<file path="src/rtl/gate_reduce_pipe_pkg.sv">
// Shared constants for the gate reduction pipeline: reduction mode encodings
// and the width of the optional output beat counter.
package gate_reduce_pipe_pkg;

  localparam logic [1:0] MODE_NAND = 2'b00;
  localparam logic [1:0] MODE_NOR  = 2'b01;
  localparam logic [1:0] MODE_AND  = 2'b10;
  localparam logic [1:0] MODE_OR   = 2'b11;

  localparam int GATE_PIPE_CNT_W = 16;

endpackage

</file>
<file path="src/rtl/gate_reduce_pipe_stage.sv">
// One valid/ready register slot of the gate reduction pipeline, carrying the
// per-channel result bits and the mode that produced them.
module gate_pipe_stage #(
  parameter int CHANNELS = 2
) (
  input  logic                clk,
  input  logic                rst_n,
  input  logic                up_valid,
  output logic                up_ready,
  input  logic [CHANNELS-1:0] up_data,
  input  logic [1:0]          up_mode,
  output logic                dn_valid,
  input  logic                dn_ready,
  output logic [CHANNELS-1:0] dn_data,
  output logic [1:0]          dn_mode
);

  logic                valid_q, valid_d;
  logic [CHANNELS-1:0] data_q, data_d;
  logic [1:0]          mode_q, mode_d;

  // The slot can take a new beat when empty or when its contents leave this cycle.
  assign up_ready = !valid_q || dn_ready;

  always_comb begin
    valid_d = valid_q;
    data_d  = data_q;
    mode_d  = mode_q;
    if (up_ready) begin
      valid_d = up_valid;
      if (up_valid) begin
        data_d = up_data;
        mode_d = up_mode;
      end
    end
  end

  always_ff @(posedge clk or negedge rst_n) begin
    if (!rst_n) begin
      valid_q <= 1'b0;
      data_q  <= '0;
      mode_q  <= 2'b00;
    end else begin
      valid_q <= valid_d;
      data_q  <= data_d;
      mode_q  <= mode_d;
    end
  end

  assign dn_valid = valid_q;
  assign dn_data  = data_q;
  assign dn_mode  = mode_q;

endmodule

</file>
<file path="src/rtl/gate_reduce_pipe.sv">
// Reduces CHANNELS WIDTH-bit lanes to one bit each (NAND/NOR/AND/OR per beat)
// and carries the result through a STAGES-deep valid/ready pipeline.
// Define GATE_PIPE_CNT_EN to add the out_count popped-beat counter.
module gate_reduce_pipe
  import gate_reduce_pipe_pkg::*;
#(
  parameter int WIDTH    = 4,
  parameter int CHANNELS = 2,
  parameter int STAGES   = 2
) (
  input  logic                      clk,
  input  logic                      rst_n,
  input  logic                      in_valid,
  output logic                      in_ready,
  input  logic [CHANNELS*WIDTH-1:0] in_data,
  input  logic [1:0]                in_mode,
  output logic                      out_valid,
  input  logic                      out_ready,
  output logic [CHANNELS-1:0]       out_data,
  output logic [1:0]                out_mode
`ifdef GATE_PIPE_CNT_EN
  ,
  output logic [GATE_PIPE_CNT_W-1:0] out_count
`endif
);

  // Handshake: a beat transfers on a rising edge where valid && ready are both
  // high; a stage with a beat holds it unchanged until its downstream is ready.

  function automatic logic reduce_bits(input logic [WIDTH-1:0] v, input logic [1:0] mode);
    logic r;
    case (mode)
      MODE_NAND: r = ~&v;
      MODE_NOR:  r = ~|v;
      MODE_AND:  r = &v;
      default:   r = |v;
    endcase
    return r;
  endfunction

  logic [CHANNELS*WIDTH-1:0] gated_data;
  logic [1:0]                gated_mode;
  logic [CHANNELS-1:0]       red_data;

  // Idle inputs are forced to zero so undriven buses never reach the gates.
  always_comb begin
    gated_data = in_valid ? in_data : '0;
    gated_mode = in_valid ? in_mode : MODE_NAND;
    red_data   = '0;
    for (int c = 0; c < CHANNELS; c++) begin
      red_data[c] = reduce_bits(gated_data[c*WIDTH +: WIDTH], gated_mode);
    end
  end

  logic                stg_valid [STAGES+1];
  logic                stg_ready [STAGES+1];
  logic [CHANNELS-1:0] stg_data  [STAGES+1];
  logic [1:0]          stg_mode  [STAGES+1];

  assign stg_valid[0]      = in_valid;
  assign stg_data[0]       = red_data;
  assign stg_mode[0]       = gated_mode;
  assign stg_ready[STAGES] = out_ready;

  for (genvar k = 0; k < STAGES; k++) begin : g_stage
    gate_pipe_stage #(
      .CHANNELS(CHANNELS)
    ) u_stage (
      .clk      (clk),
      .rst_n    (rst_n),
      .up_valid (stg_valid[k]),
      .up_ready (stg_ready[k]),
      .up_data  (stg_data[k]),
      .up_mode  (stg_mode[k]),
      .dn_valid (stg_valid[k+1]),
      .dn_ready (stg_ready[k+1]),
      .dn_data  (stg_data[k+1]),
      .dn_mode  (stg_mode[k+1])
    );
  end

  assign in_ready  = stg_ready[0];
  assign out_valid = stg_valid[STAGES];
  assign out_data  = stg_data[STAGES];
  assign out_mode  = stg_mode[STAGES];

`ifdef GATE_PIPE_CNT_EN
  logic [GATE_PIPE_CNT_W-1:0] count_q, count_d;

  always_comb begin
    count_d = count_q;
    if (out_valid && out_ready) begin
      count_d = count_q + GATE_PIPE_CNT_W'(1);
    end
  end

  always_ff @(posedge clk or negedge rst_n) begin
    if (!rst_n) begin
      count_q <= '0;
    end else begin
      count_q <= count_d;
    end
  end

  assign out_count = count_q;
`endif

endmodule

</file>
<file path="config.mk">
export PLATFORM = asap7
export DESIGN_NAME = gate_reduce_pipe
export DESIGN_NICKNAME = d
export VERILOG_FILES = /design/src/rtl/gate_reduce_pipe_pkg.sv /design/src/rtl/gate_reduce_pipe_stage.sv /design/src/rtl/gate_reduce_pipe.sv
export SDC_FILE = /design/constraint.sdc
export NUM_CORES = 1
export LEC_CHECK = 0
export ABC_AREA = 1
export BUFFER_PORTS_ARGS = -buffer_cell BUFx2_ASAP7_75t_R
export CAP_MARGIN = 40
export CORE_MARGIN = 2.5
export CORE_UTILIZATION = 40
export CORNER = BC
export CTS_CLUSTER_SIZE = 20
export DETAILED_ROUTE_END_ITERATION = 16
export MAX_ROUTING_LAYER = M5
export PLACE_DENSITY = 0.7
export RECOVER_POWER = 100
export SYNTH_ARGS = -nofsm -noshare
export SYNTH_HDL_FRONTEND = slang
export SYNTH_SLANG_ARGS = --single-unit
</file>
<file path="constraint.sdc">
# times in ps, capacitances in fF
create_clock -name clk -period 180 [get_ports clk]
set_input_delay 27 -clock clk [delete_from_list [all_inputs] [get_ports clk]]
set_output_delay 27 -clock clk [all_outputs]
set_load 1 [all_outputs]
</file>
==> impl_results.md, run 1 <==
- Run status: completed
- Post-Layout Cell Count: approximately 130
- Storage element area: 3.79 um^2
- Cell row count: 16
- Average detailed-routed wire length per instance: about 1.3 um
- Num CTS Buffers: 3
- Placeable Area: between 20 and 25 um^2
- Area growth from synthesis to layout: 33.9%
- Cells after Synth: a little under 70
- Global route total overflow: 0
- RSZ-0062 raised after global routing: false
- Maximum number of pins on one net before global-route repair: 11
- Number of max-slew violations in the final report: 0
- Headroom to the max-slew limit: 0.838
- Slew at the pin with the worst max-slew slack: a little over 50 ps
- DRC: 0
- Wire length of the first global-routing pass: 283 um
- Avg Cell Area, Syn: 0.128 um^2
- Highest fanout seen on the critical path: 7
- Max-Cap Viols: 0
- Number of endpoints failing setup at the final stage: 0
- Maximum clock frequency: 6190 MHz
- Summed negative setup slack over all endpoints: 0 ps
- Fill cell total of the finished layout: about 140
- Hold_ws: 6.33 ps
- Sequential element share of the synthesized area: 0.430
- M2 wire length: 61 um
- Library cells used by synthesis: 15
- Number of optimization iterations in the first detailed-route pass: 1
- Layout Nets: 117
- First DRT Iteration DRCs: 0
- Tightest Hold Check Type: in2reg
- Fin crit period: 162 ps
- Post-CTS setup buffer count: 0
- Clock slew at reported path FFs: 14 ps
- Startpoint type of the worst setup path: flop
- Area of the mapped netlist: 8.81 um^2
- Via density: 4.60
- CTS tree: built
- Clk_skew: 1.85 ps
- Horizontal die dimension: roughly 9.7 um
- Via count of the first global-routing pass: 598
- Sum of M4 wire segment lengths after detailed routing: about 35 um
- Hold Vio Cnt, Final: 0
- Post-detailed-routing wire length: 167 um
- Area enclosed by the die boundary: 93.9 um^2
- Starting density of the core: 0.439
- Multi-input combinational cell area: 4.21 um^2
- Vias: 612
- Areal power density over the cells: around 19000 nW/um^2
- Yosys synthesis warning count: 1
- Clock latency at the later pin of the worst-skew pair: 29 ps
- Die Y: approximately 9.7 um
- Diode insertion count for antenna repair: 0
- Arrival time of the worst setup path: between 150 and 200 ps
- Num Clock Sinks: 10
- Worst-case vdd ir drop: approximately 5.4 mV
- Cell at the root of the clock tree: BUFx2_ASAP7_75t_R
- Share of layout cells above drive strength 1: 0.267
- Final worst-path cycle share: 0.898
- Leakage power total: 5.12 nW
- Setup slack on the worst flop-to-flop path: 18 ps
- Ordered list of cells on the worst path: INVx1 > AOI21x1 > AND2x2 > NAND2x1 > NAND2x1 > NAND2x1
- Classification of the worst setup path: reg2reg
- Post-synthesis register bit count: 10
- Gpl congestion: 0.487
- Highest cell delay on the worst timing path: just over 50 ps
- Port bufs: 19
- Required arrival time at the worst endpoint: 195 ps
- Category of the worst setup path capture point: flop
- H-tree depth reported by CTS: 1
- Remaining antenna violation count after routing: 0
- Most Frequent Cell on Critical Path: NAND2x1_ASAP7_75t_R
- HPWL Detailed: 149 um
- Overall Global Routing Usage: 0.0311
- M3 routed WL: ~60 um
- Number of buffers between clock root and the deepest sink: 2
- Post-Place Cells: between 100 and 150
- Master of the slowest instance on the critical path: DFFASRHQNx1_ASAP7_75t_R
- I/O pin total: 20
[final cells by class]
cell class,count,area share
Clock buffer,3,0.0185
Inverter,17,0.0630
Multi-Input combinational cell,41,0.357
Sequential cell,10,0.321
Tap cell,32,0.0791
Tie cell,10,0.0371
Timing Repair Buffer,20,0.124
[report_power, final]
group,total (W),leakage (nW),internal [W],switching (W)
registers,0.0000984,1.18,0.0000896,0.00000880
logic,0.0000744,3.80,0.0000338,0.0000406
clock network,0.0000488,0.130,0.0000224,0.0000264
total,0.000222,5.12,0.000146,0.0000757
[layout by cell type (no fill, tap or decap)]
master / Yosys / routed
BUFx2_ASAP7_75t_R: 0 / 23
NAND2x1_ASAP7_75t_R: 12 / 12
NOR2x1_ASAP7_75t_R: 9 / 9
NOR2x2_ASAP7_75t_R: 1 / 1
AND2x2_ASAP7_75t_R: 2 / 2
AOI21x1_ASAP7_75t_R: 1 / 1
OA21x2_ASAP7_75t_R: 1 / 1
INVx1_ASAP7_75t_R: 16 / 17
DFFASRHQNx1_ASAP7_75t_R: 10 / 10
TIEHIx1_ASAP7_75t_R: 1 / 10
NAND3x1_ASAP7_75t_R: 2 / 2
AOI211x1_ASAP7_75t_R: 1 / 1
AO21x1_ASAP7_75t_R: 5 / 5
NOR3x1_ASAP7_75t_R: 2 / 2
OAI21x1_ASAP7_75t_R: 5 / 5
[stage by stage]
step	utilization	setup WS, ps	instance area, um^2	total power, W
after floorplan	-	32.8	9.20	0.000150
after global placement	0.574	29.3	11.5	0.000175
after detailed placement	0.574	27.1	11.5	0.000175
after CTS	0.589	21.2	11.8	0.000224
after global routing	0.588	12.0	11.8	0.000232
final	0.588	18.4	11.8	0.000222
[routing by layer]
metal	track usage	part of all wire	up-vias
M6	-	0	0
M5	0.0173	0.060	0
M3	0.0334	0.36	29
M4	0.0275	0.21	9
M2	0.0433	0.37	313
M1	-	-	261
M7	-	0	-
[worst max-delay path, delay by kind of cell (launching register included)]
family | cells | cell delay, ps
simple gates | 4 | 52
flops | 1 | 51
compound gates | 1 | 24
buf+inv | 1 | 20
[cells in the mapped netlist]
cell                     instances  area, um^2
AOI21x1_ASAP7_75t_R              1       0.117
NAND3x1_ASAP7_75t_R              2       0.321
INVx2_ASAP7_75t_R                1      0.0583
NOR2x2_ASAP7_75t_R               1       0.146
TIEHIx1_ASAP7_75t_R              1      0.0437
AND2x2_ASAP7_75t_R               2       0.175
OAI21x1_ASAP7_75t_R              5       0.583
OA21x2_ASAP7_75t_R               1       0.102
AOI211x1_ASAP7_75t_R             1       0.175
NOR2x1_ASAP7_75t_R               9       0.787
AO21x1_ASAP7_75t_R               5       0.437
INVx1_ASAP7_75t_R               16       0.700
DFFASRHQNx1_ASAP7_75t_R         10        3.79
NOR3x1_ASAP7_75t_R               2       0.321
NAND2x1_ASAP7_75t_R             12        1.05
[path summary, 6_finish.rpt]
check,startpoint,endpoint,cells after the start
max,g_stage[0].u_stage.dn_valid,g_stage[0].u_stage.dn_data[0],6
min,out_ready,g_stage[1].u_stage.dn_valid,2
max reg2reg,g_stage[0].u_stage.dn_valid,g_stage[0].u_stage.dn_data[0],6
min reg2reg,g_stage[0].u_stage.dn_valid,g_stage[1].u_stage.dn_valid,1
max in group asynchronous,rst_n,g_stage[0].u_stage.dn_mode[1],2
min in group asynchronous,rst_n,g_stage[0].u_stage.dn_data[1],2
[logic make-up (layout without fill, tap and decap cells)]
kind of cell | Yosys count | count (layout) | synth area share
and+or+nand+nor | 28 | 28 | 0.318
buffers and inverters | 17 | 40 | 0.0861
AOI/OAI and AO/OA | 13 | 13 | 0.161
DFF | 10 | 10 | 0.430
other | 1 | 10 | 0.00497
[repair_timing]
item	CTS	global route
resized for setup	0	0
endpoints found under the hold margin	10	0
setup endpoints to repair	0	0
hold buffers	1	0
[sequential cells by signal, summed over array words and instances, names as in the netlist]
signal and cells:
g_stage.u_stage.dn_valid 2, g_stage.u_stage.dn_data 4, g_stage.u_stage.dn_mode 4
Power figures use the tool's default switching activity.
==> run 2: changes to the inputs <==
--- a/config.mk
+++ b/config.mk
@@ -8,7 +8,6 @@
 export ABC_AREA = 1
 export BUFFER_PORTS_ARGS = -buffer_cell BUFx2_ASAP7_75t_R
 export CAP_MARGIN = 40
-export CORE_MARGIN = 2.5
 export CORE_UTILIZATION = 40
 export CORNER = BC
 export CTS_CLUSTER_SIZE = 20
==> run 2 against run 1 <==
Power shrank 0.49%. Worst hold slack improved by 0.38 ps. Flip-flop and latch count is the same. Clock skew fell by 0.35 ps. Via count fell by 2.8%. Non-clock buffer count unchanged. Critical endpoint is now in_ready.
==> impl_results.md, run 2 (synthesis results as in run 1) <==
- Run status: completed
- Share of layout cells above drive strength 1: 0.277 (+0.00990)
- Cell row count: 17 (+1)
- Gpl congestion: 0.519 (+6.5%)
- Startpoint type of the worst setup path: flop
- Summed negative setup slack over all endpoints: 0 ps (unchanged)
- Final worst-path cycle share: 0.871 (-0.0261)
- Maximum clock frequency: 6380 MHz (+3.0%)
- Fraction of power spent switching nets: 0.338 (-0.00356)
- Placed Instance Area: 11.6 um^2 (+0.51%)
- CTS tree: built
- Number of gates given a new drive strength after cts: 0 (unchanged)
- Diode insertion count for antenna repair: 0 (unchanged)
- Category of the worst setup path capture point: output port
- Global route total overflow: 0 (unchanged)
- Arrival time of the worst setup path: 130 ps (-46 ps)
- Post-CTS setup buffer count: 0 (unchanged)
- Switching power summed over all nets: 0.0000746 W (-1.5%)
- Maximum number of pins on one net before global-route repair: 11 (unchanged)
- Starting density of the core: 0.413 (-0.0258)
- Headroom to the max-slew limit: 0.838 (about the same)
- Cts hold-fix bufs: 1 (unchanged)
- Port bufs: 19 (unchanged)
- HPWL Detailed: 117 um (-21%)
- Clk_skew: 1.50 ps (-0.348 ps)
- Remaining antenna violation count after routing: 0 (unchanged)
- Fraction of power consumed by sequential logic: 0.447 (+0.003)
- Leakage power total: 5.14 nW (+0.40%)
- Master of the slowest instance on the critical path: DFFASRHQNx1_ASAP7_75t_R
- Area growth from synthesis to layout: 34.8%
- Tightest Hold Check Type: in2reg
- Part of the total power dissipated in combinational logic: 0.336 (about the same)
- First DRT Iteration DRCs: 7 (+7)
- DRC: 0 (unchanged)
- Share of total power in the clock network: 0.218 (-0.002)
- Required arrival time at the worst endpoint: 153 ps (-42 ps)
- Worst-case vdd ir drop: 4.79 mV (-11%)
- I/O pin total: 20 (unchanged)
- Num CTS Buffers: 3 (unchanged)
- Areal power density over the cells: 18600 nW/um^2 (-1.1%)
- Number of buffers between clock root and the deepest sink: 2 (unchanged)
- Average detailed-routed wire length per instance: 0.978 um (-22%)
- Wire length of the first global-routing pass: 229 um (-19%)
- Highest-count cells in the layout ignoring fill and taps: BUFx2_ASAP7_75t_R (23), INVx1_ASAP7_75t_R (16), NAND2x1_ASAP7_75t_R (12)
- Internal portion of total power: 0.000146 W (about the same)
- Overall Global Routing Usage: 0.0533 (+0.0222)
- Layout Nets: 117 (unchanged)
- Post-detailed-routing wire length: 132 um (-21%)
- Die Y: 6.69 um (-31%)
- Fin crit period: 157 ps (-4.70 ps)
- Highest fanout seen on the critical path: 4 (-3)
- Placeable Area: 21.3 um^2 (+6.3%)
- Highest cell delay on the worst timing path: 53 ps (+2 ps)
- Number of max-slew violations in the final report: 0 (unchanged)
- Fill cell total of the finished layout: 144 (+3.6%)
- Area enclosed by the die boundary: 44.8 um^2 (-52%)
- Post-Layout Inst Area: 11.9 um^2 (+0.62%)
- Hold_ws: 6.71 ps (+0.379 ps)
- Max-Cap Viols: 0 (unchanged)
- Hold Vio Cnt, Final: 0 (unchanged)
- Overall power: 0.000220 W (-0.49%)
- Most frequent standard cell in the layout excluding fill and tap cells: BUFx2_ASAP7_75t_R
- Storage element area: 3.79 um^2 (unchanged)
- Multi-input combinational cell area: 4.21 um^2 (unchanged)
- Slew at the pin with the worst max-slew slack: 51.9 ps (-0.0805 ps)
- Vias: 595 (-2.8%)
- Number of endpoints failing setup at the final stage: 0 (unchanged)
- Classification of the worst setup path: reg2out
- RSZ-0062 raised after global routing: false
- Cell at the root of the clock tree: BUFx2_ASAP7_75t_R
- Number of optimization iterations in the first detailed-route pass: 3 (+2)
- H-tree depth reported by CTS: 1 (unchanged)
- Via count of the first global-routing pass: 592 (-1.0%)
- Horizontal die dimension: 6.69 um (-31%)
- Clock latency at the later pin of the worst-skew pair: 28 ps (about the same)
- Num Clock Sinks: 10 (unchanged)
- Clock slew at reported path FFs: 13 ps (about the same)
- Via density: 4.41 (-4.2%)
- Ordered list of cells on the worst path: NOR2x2 > NAND2x1 > BUFx2
-- run 2: routing by layer --
layer | global-route usage | vias to the layer above | wire length, um | part of all wire
M7 | - | - | 0 | 0
M6 | - | 0 | 0 | 0
M5 | 0.0199 | 0 | 7 | 0.053
M4 | 0.0272 | 6 | 16 | 0.12
M3 | 0.0723 | 22 | 53 | 0.40
M2 | 0.0837 | 306 | 55 | 0.42
M1 | - | 261 | - | -
-- run 2: layout make-up --
cell class | count | area share
Multi-Input combinational cell | 41 | 0.355
Sequential cell | 10 | 0.319
Timing Repair Buffer | 20 | 0.123
Tap cell | 34 | 0.0835
Inverter | 17 | 0.0639
Tie cell | 10 | 0.0369
Clock buffer | 3 | 0.0184
-- run 2: power groups by stage --
stage               sequential [W]  combinational [W]  clock [W]
finish                   0.0000985          0.0000740  0.0000480
global placement          0.000100          0.0000735          0
global route             0.0000993          0.0000780  0.0000517
CTS                      0.0000986          0.0000748  0.0000490
detailed placement        0.000100          0.0000740          0
floorplan                0.0000995          0.0000501          0
-- run 2: final timing paths --
kind / start / endpoint / slack [ps] / cells past startpoint
worst min-delay path: out_ready / g_stage[1].u_stage.dn_valid / 7 / 2
worst min register to register: g_stage[0].u_stage.dn_valid / g_stage[1].u_stage.dn_valid / 44 / 1
worst max register to register: g_stage[1].u_stage.dn_valid / g_stage[0].u_stage.dn_data[0] / 24 / 6
min in group asynchronous: rst_n / g_stage[0].u_stage.dn_data[1] / 9 / 2
worst max-delay path: g_stage[1].u_stage.dn_valid / in_ready / 23 / 3
max in group asynchronous: rst_n / g_stage[0].u_stage.dn_valid / 161 / 2
-- run 2: worst max-delay path: cells and delay by family, from the launching register on --
family / cells / cell delay (ps)
simple gates: 2 / 32
buf+inv: 1 / 16
flops: 1 / 53
-- run 2: per-stage QoR --
step	std cells	utilization	setup slack (ps)
final	135	0.557	23.2
after global routing	135	0.557	18.2
after CTS	135	0.557	22.1
after detailed placement	131	0.543	26.1
after global placement	131	0.543	28.8
after floorplan	78	-	32.8
==> run 3: changes to the inputs <==
--- a/config.mk
+++ b/config.mk
@@ -6,6 +6,7 @@
 export NUM_CORES = 1
 export LEC_CHECK = 0
 export ABC_AREA = 1
+export ABC_CLOCK_PERIOD_IN_PS = 180
 export BUFFER_PORTS_ARGS = -buffer_cell BUFx2_ASAP7_75t_R
 export CAP_MARGIN = 40
 export CORE_UTILIZATION = 40
@@ -13,7 +14,7 @@
 export CTS_CLUSTER_SIZE = 20
 export DETAILED_ROUTE_END_ITERATION = 16
 export MAX_ROUTING_LAYER = M5
-export PLACE_DENSITY = 0.7
+export PLACE_DENSITY = 0.63
 export RECOVER_POWER = 100
 export SYNTH_ARGS = -nofsm -noshare
 export SYNTH_HDL_FRONTEND = slang
==> run 3 against run 2 <==
Non-clock buffer count unchanged. Via count fell by 0.84%. Clock skew grew 0.21 ps. Die area did not move. Critical endpoint unchanged. Highest routed layer unchanged.
==> impl_results.md, run 3 (synthesis results as in run 1) <==
- Run status: completed
- Highest fanout seen on the critical path: 4 (unchanged)
- M3 routed WL: 53 um (unchanged)
- Tightest Hold Check Type: in2reg
- Required arrival time at the worst endpoint: 153 ps (about the same)
- Number of optimization iterations in the first detailed-route pass: 2 (-1)
- Post-CTS setup buffer count: 0 (unchanged)
- Area enclosed by the die boundary: 44.8 um^2 (unchanged)
- Cell row count: 17 (unchanged)
- Master of the slowest instance on the critical path: DFFASRHQNx1_ASAP7_75t_R
- Highest cell delay on the worst timing path: 53 ps (about the same)
- Category of the worst setup path capture point: output port
- Remaining antenna violation count after routing: 0 (unchanged)
- M2 wire length: 51 um (-7.3%)
- Clock slew at reported path FFs: 13 ps (about the same)
- Highest-count cells in the layout ignoring fill and taps: BUFx2_ASAP7_75t_R (23), INVx1_ASAP7_75t_R (16), NAND2x1_ASAP7_75t_R (12)
- Clk_skew: 1.71 ps (+0.207 ps)
- Slew at the pin with the worst max-slew slack: 52.1 ps (+0.210 ps)
- Horizontal die dimension: 6.69 um (unchanged)
- Worst setup margin: 22.0 ps (-1.11 ps)
- Global route total overflow: 0 (unchanged)
- H-tree depth reported by CTS: 1 (unchanged)
- Top routing layer in use: M5
- Clock latency at the later pin of the worst-skew pair: 28 ps (about the same)
- Fraction of power consumed by sequential logic: 0.447 (about the same)
- Gpl congestion: 0.515 (-0.79%)
- Placeable Area: 21.3 um^2 (unchanged)
- Leakage power total: 5.14 nW (unchanged)
- Final worst-path cycle share: 0.878 (+0.00618)
- Headroom to the max-slew limit: 0.837 (about the same)
- Number of endpoints failing setup at the final stage: 0 (unchanged)
- Overall power: 0.000220 W (about the same)
- Number of max-slew violations in the final report: 0 (unchanged)
- Hold Vio Cnt, Final: 0 (unchanged)
- Diode insertion count for antenna repair: 0 (unchanged)
- Fraction of power spent switching nets: 0.338 (about the same)
- Num CTS Buffers: 3 (unchanged)
- Post-detailed-routing wire length: 125 um (-5.3%)
- Fin crit period: 158 ps (+1.11 ps)
- Max-Cap Viols: 0 (unchanged)
- Share of layout cells above drive strength 1: 0.277 (unchanged)
- Share of total power in the clock network: 0.220 (+0.002)
- HPWL Detailed: 113 um (-3.7%)
- Most frequent standard cell in the layout excluding fill and tap cells: BUFx2_ASAP7_75t_R
- Placed Instance Area: 11.6 um^2 (unchanged)
- Layout Nets: 117 (unchanged)
- Setup slack on the worst flop-to-flop path: 24 ps (about the same)
- Maximum clock frequency: 6330 MHz (-0.70%)
- DRC: 0 (unchanged)
- Via count of the first global-routing pass: 565 (-4.6%)
- Minimum setup slack after placement: 26.4 ps (+0.301 ps)
- Part of the total power dissipated in combinational logic: 0.334 (-0.002)
- Overall Global Routing Usage: 0.0510 (-0.00224)
- Internal portion of total power: 0.000146 W (about the same)
- Vias: 590 (-0.84%)
- Ordered list of cells on the worst path: NOR2x2 > NAND2x1 > BUFx2
- Startpoint type of the worst setup path: flop
- CTS tree: built
- Maximum number of pins on one net before global-route repair: 11 (unchanged)
- Arrival time of the worst setup path: 131 ps (about the same)
- Number of buffers between clock root and the deepest sink: 2 (unchanged)
- Port bufs: 19 (unchanged)
- First DRT Iteration DRCs: 9 (+2)
- Num Clock Sinks: 10 (unchanged)
- Average detailed-routed wire length per instance: 0.926 um (-5.3%)
- RSZ-0062 raised after global routing: false
- Wire length of the first global-routing pass: 216 um (-5.7%)
- Areal power density over the cells: 18600 nW/um^2 (about the same)
- I/O pin total: 20 (unchanged)
- Via density: 4.37 (-0.84%)
- Switching power summed over all nets: 0.0000745 W (-0.13%)
- Worst-case vdd ir drop: 5.59 mV (+17%)
- Starting density of the core: 0.413 (unchanged)
- Summed negative setup slack over all endpoints: 0 ps (unchanged)
- Post-Layout Inst Area: 11.9 um^2 (unchanged)
- Area growth from synthesis to layout: 34.8% (unchanged)
- Sum of M4 wire segment lengths after detailed routing: 14 um (-13%)
- Die Y: 6.69 um (unchanged)
- Cell at the root of the clock tree: BUFx2_ASAP7_75t_R
- Classification of the worst setup path: reg2out
-- run 3: final timing paths --
kind / end / depth (start not counted) / start
max: in_ready / 3 / g_stage[1].u_stage.dn_valid
min: g_stage[1].u_stage.dn_valid / 2 / out_ready
max reg2reg: g_stage[0].u_stage.dn_data[1] / 6 / g_stage[1].u_stage.dn_valid
min reg2reg: g_stage[1].u_stage.dn_valid / 1 / g_stage[0].u_stage.dn_valid
max in group asynchronous: g_stage[1].u_stage.dn_valid / 2 / rst_n
min in group asynchronous: g_stage[0].u_stage.dn_data[1] / 2 / rst_n
-- run 3: metrics by stage --
stage                     std cells  hold slack, ps   util
after global placement          131            31.8  0.543
after global routing            135            5.52  0.557
after floorplan                  78            10.1      -
after CTS                       135            6.07  0.557
after detailed placement        131            31.8  0.543
final                           135            6.28  0.557
-- run 3: cell type report --
cell class,count,area (um^2)
Multi-Input combinational cell,41,4.21
Sequential cell,10,3.79
Tap cell,34,0.991
Clock buffer,3,0.219
Tie cell,10,0.437
Fill cell,140,9.45
Timing Repair Buffer,20,1.46
Inverter,17,0.758
-- run 3: what timing repair did --
action                    in CTS  in global routing
hold endpoints to repair      10                  0
hold buffers                   1                  0
gates resized for setup        0                  0
-- run 3: power groups by stage --
stage	logic (W)	registers (W)	clock network, W
3_5_place_dp	0.0000738	0.000100	0
4_1_cts	0.0000745	0.0000986	0.0000489
3_3_place_gp	0.0000734	0.000100	0
6_report	0.0000735	0.0000985	0.0000484
2_1_floorplan	0.0000501	0.0000995	0
5_1_grt	0.0000778	0.0000991	0.0000521
-- run 3: metal layers --
| layer | GRT usage | vias up |
|---|---|---|
| M7 | - | - |
| M6 | - | 0 |
| M5 | 0.0269 | 0 |
| M4 | 0.0224 | 7 |
| M3 | 0.0672 | 28 |
| M2 | 0.0791 | 294 |
| M1 | - | 261 |
-- run 3: worst max-delay path, delay by kind of cell (launching register included) --
| kind | cells | cell delay [ps] |
|---|---|---|
| flip-flops | 1 | 53 |
| AND/OR/NAND/NOR | 2 | 33 |
| buffers and inverters | 1 | 16 |
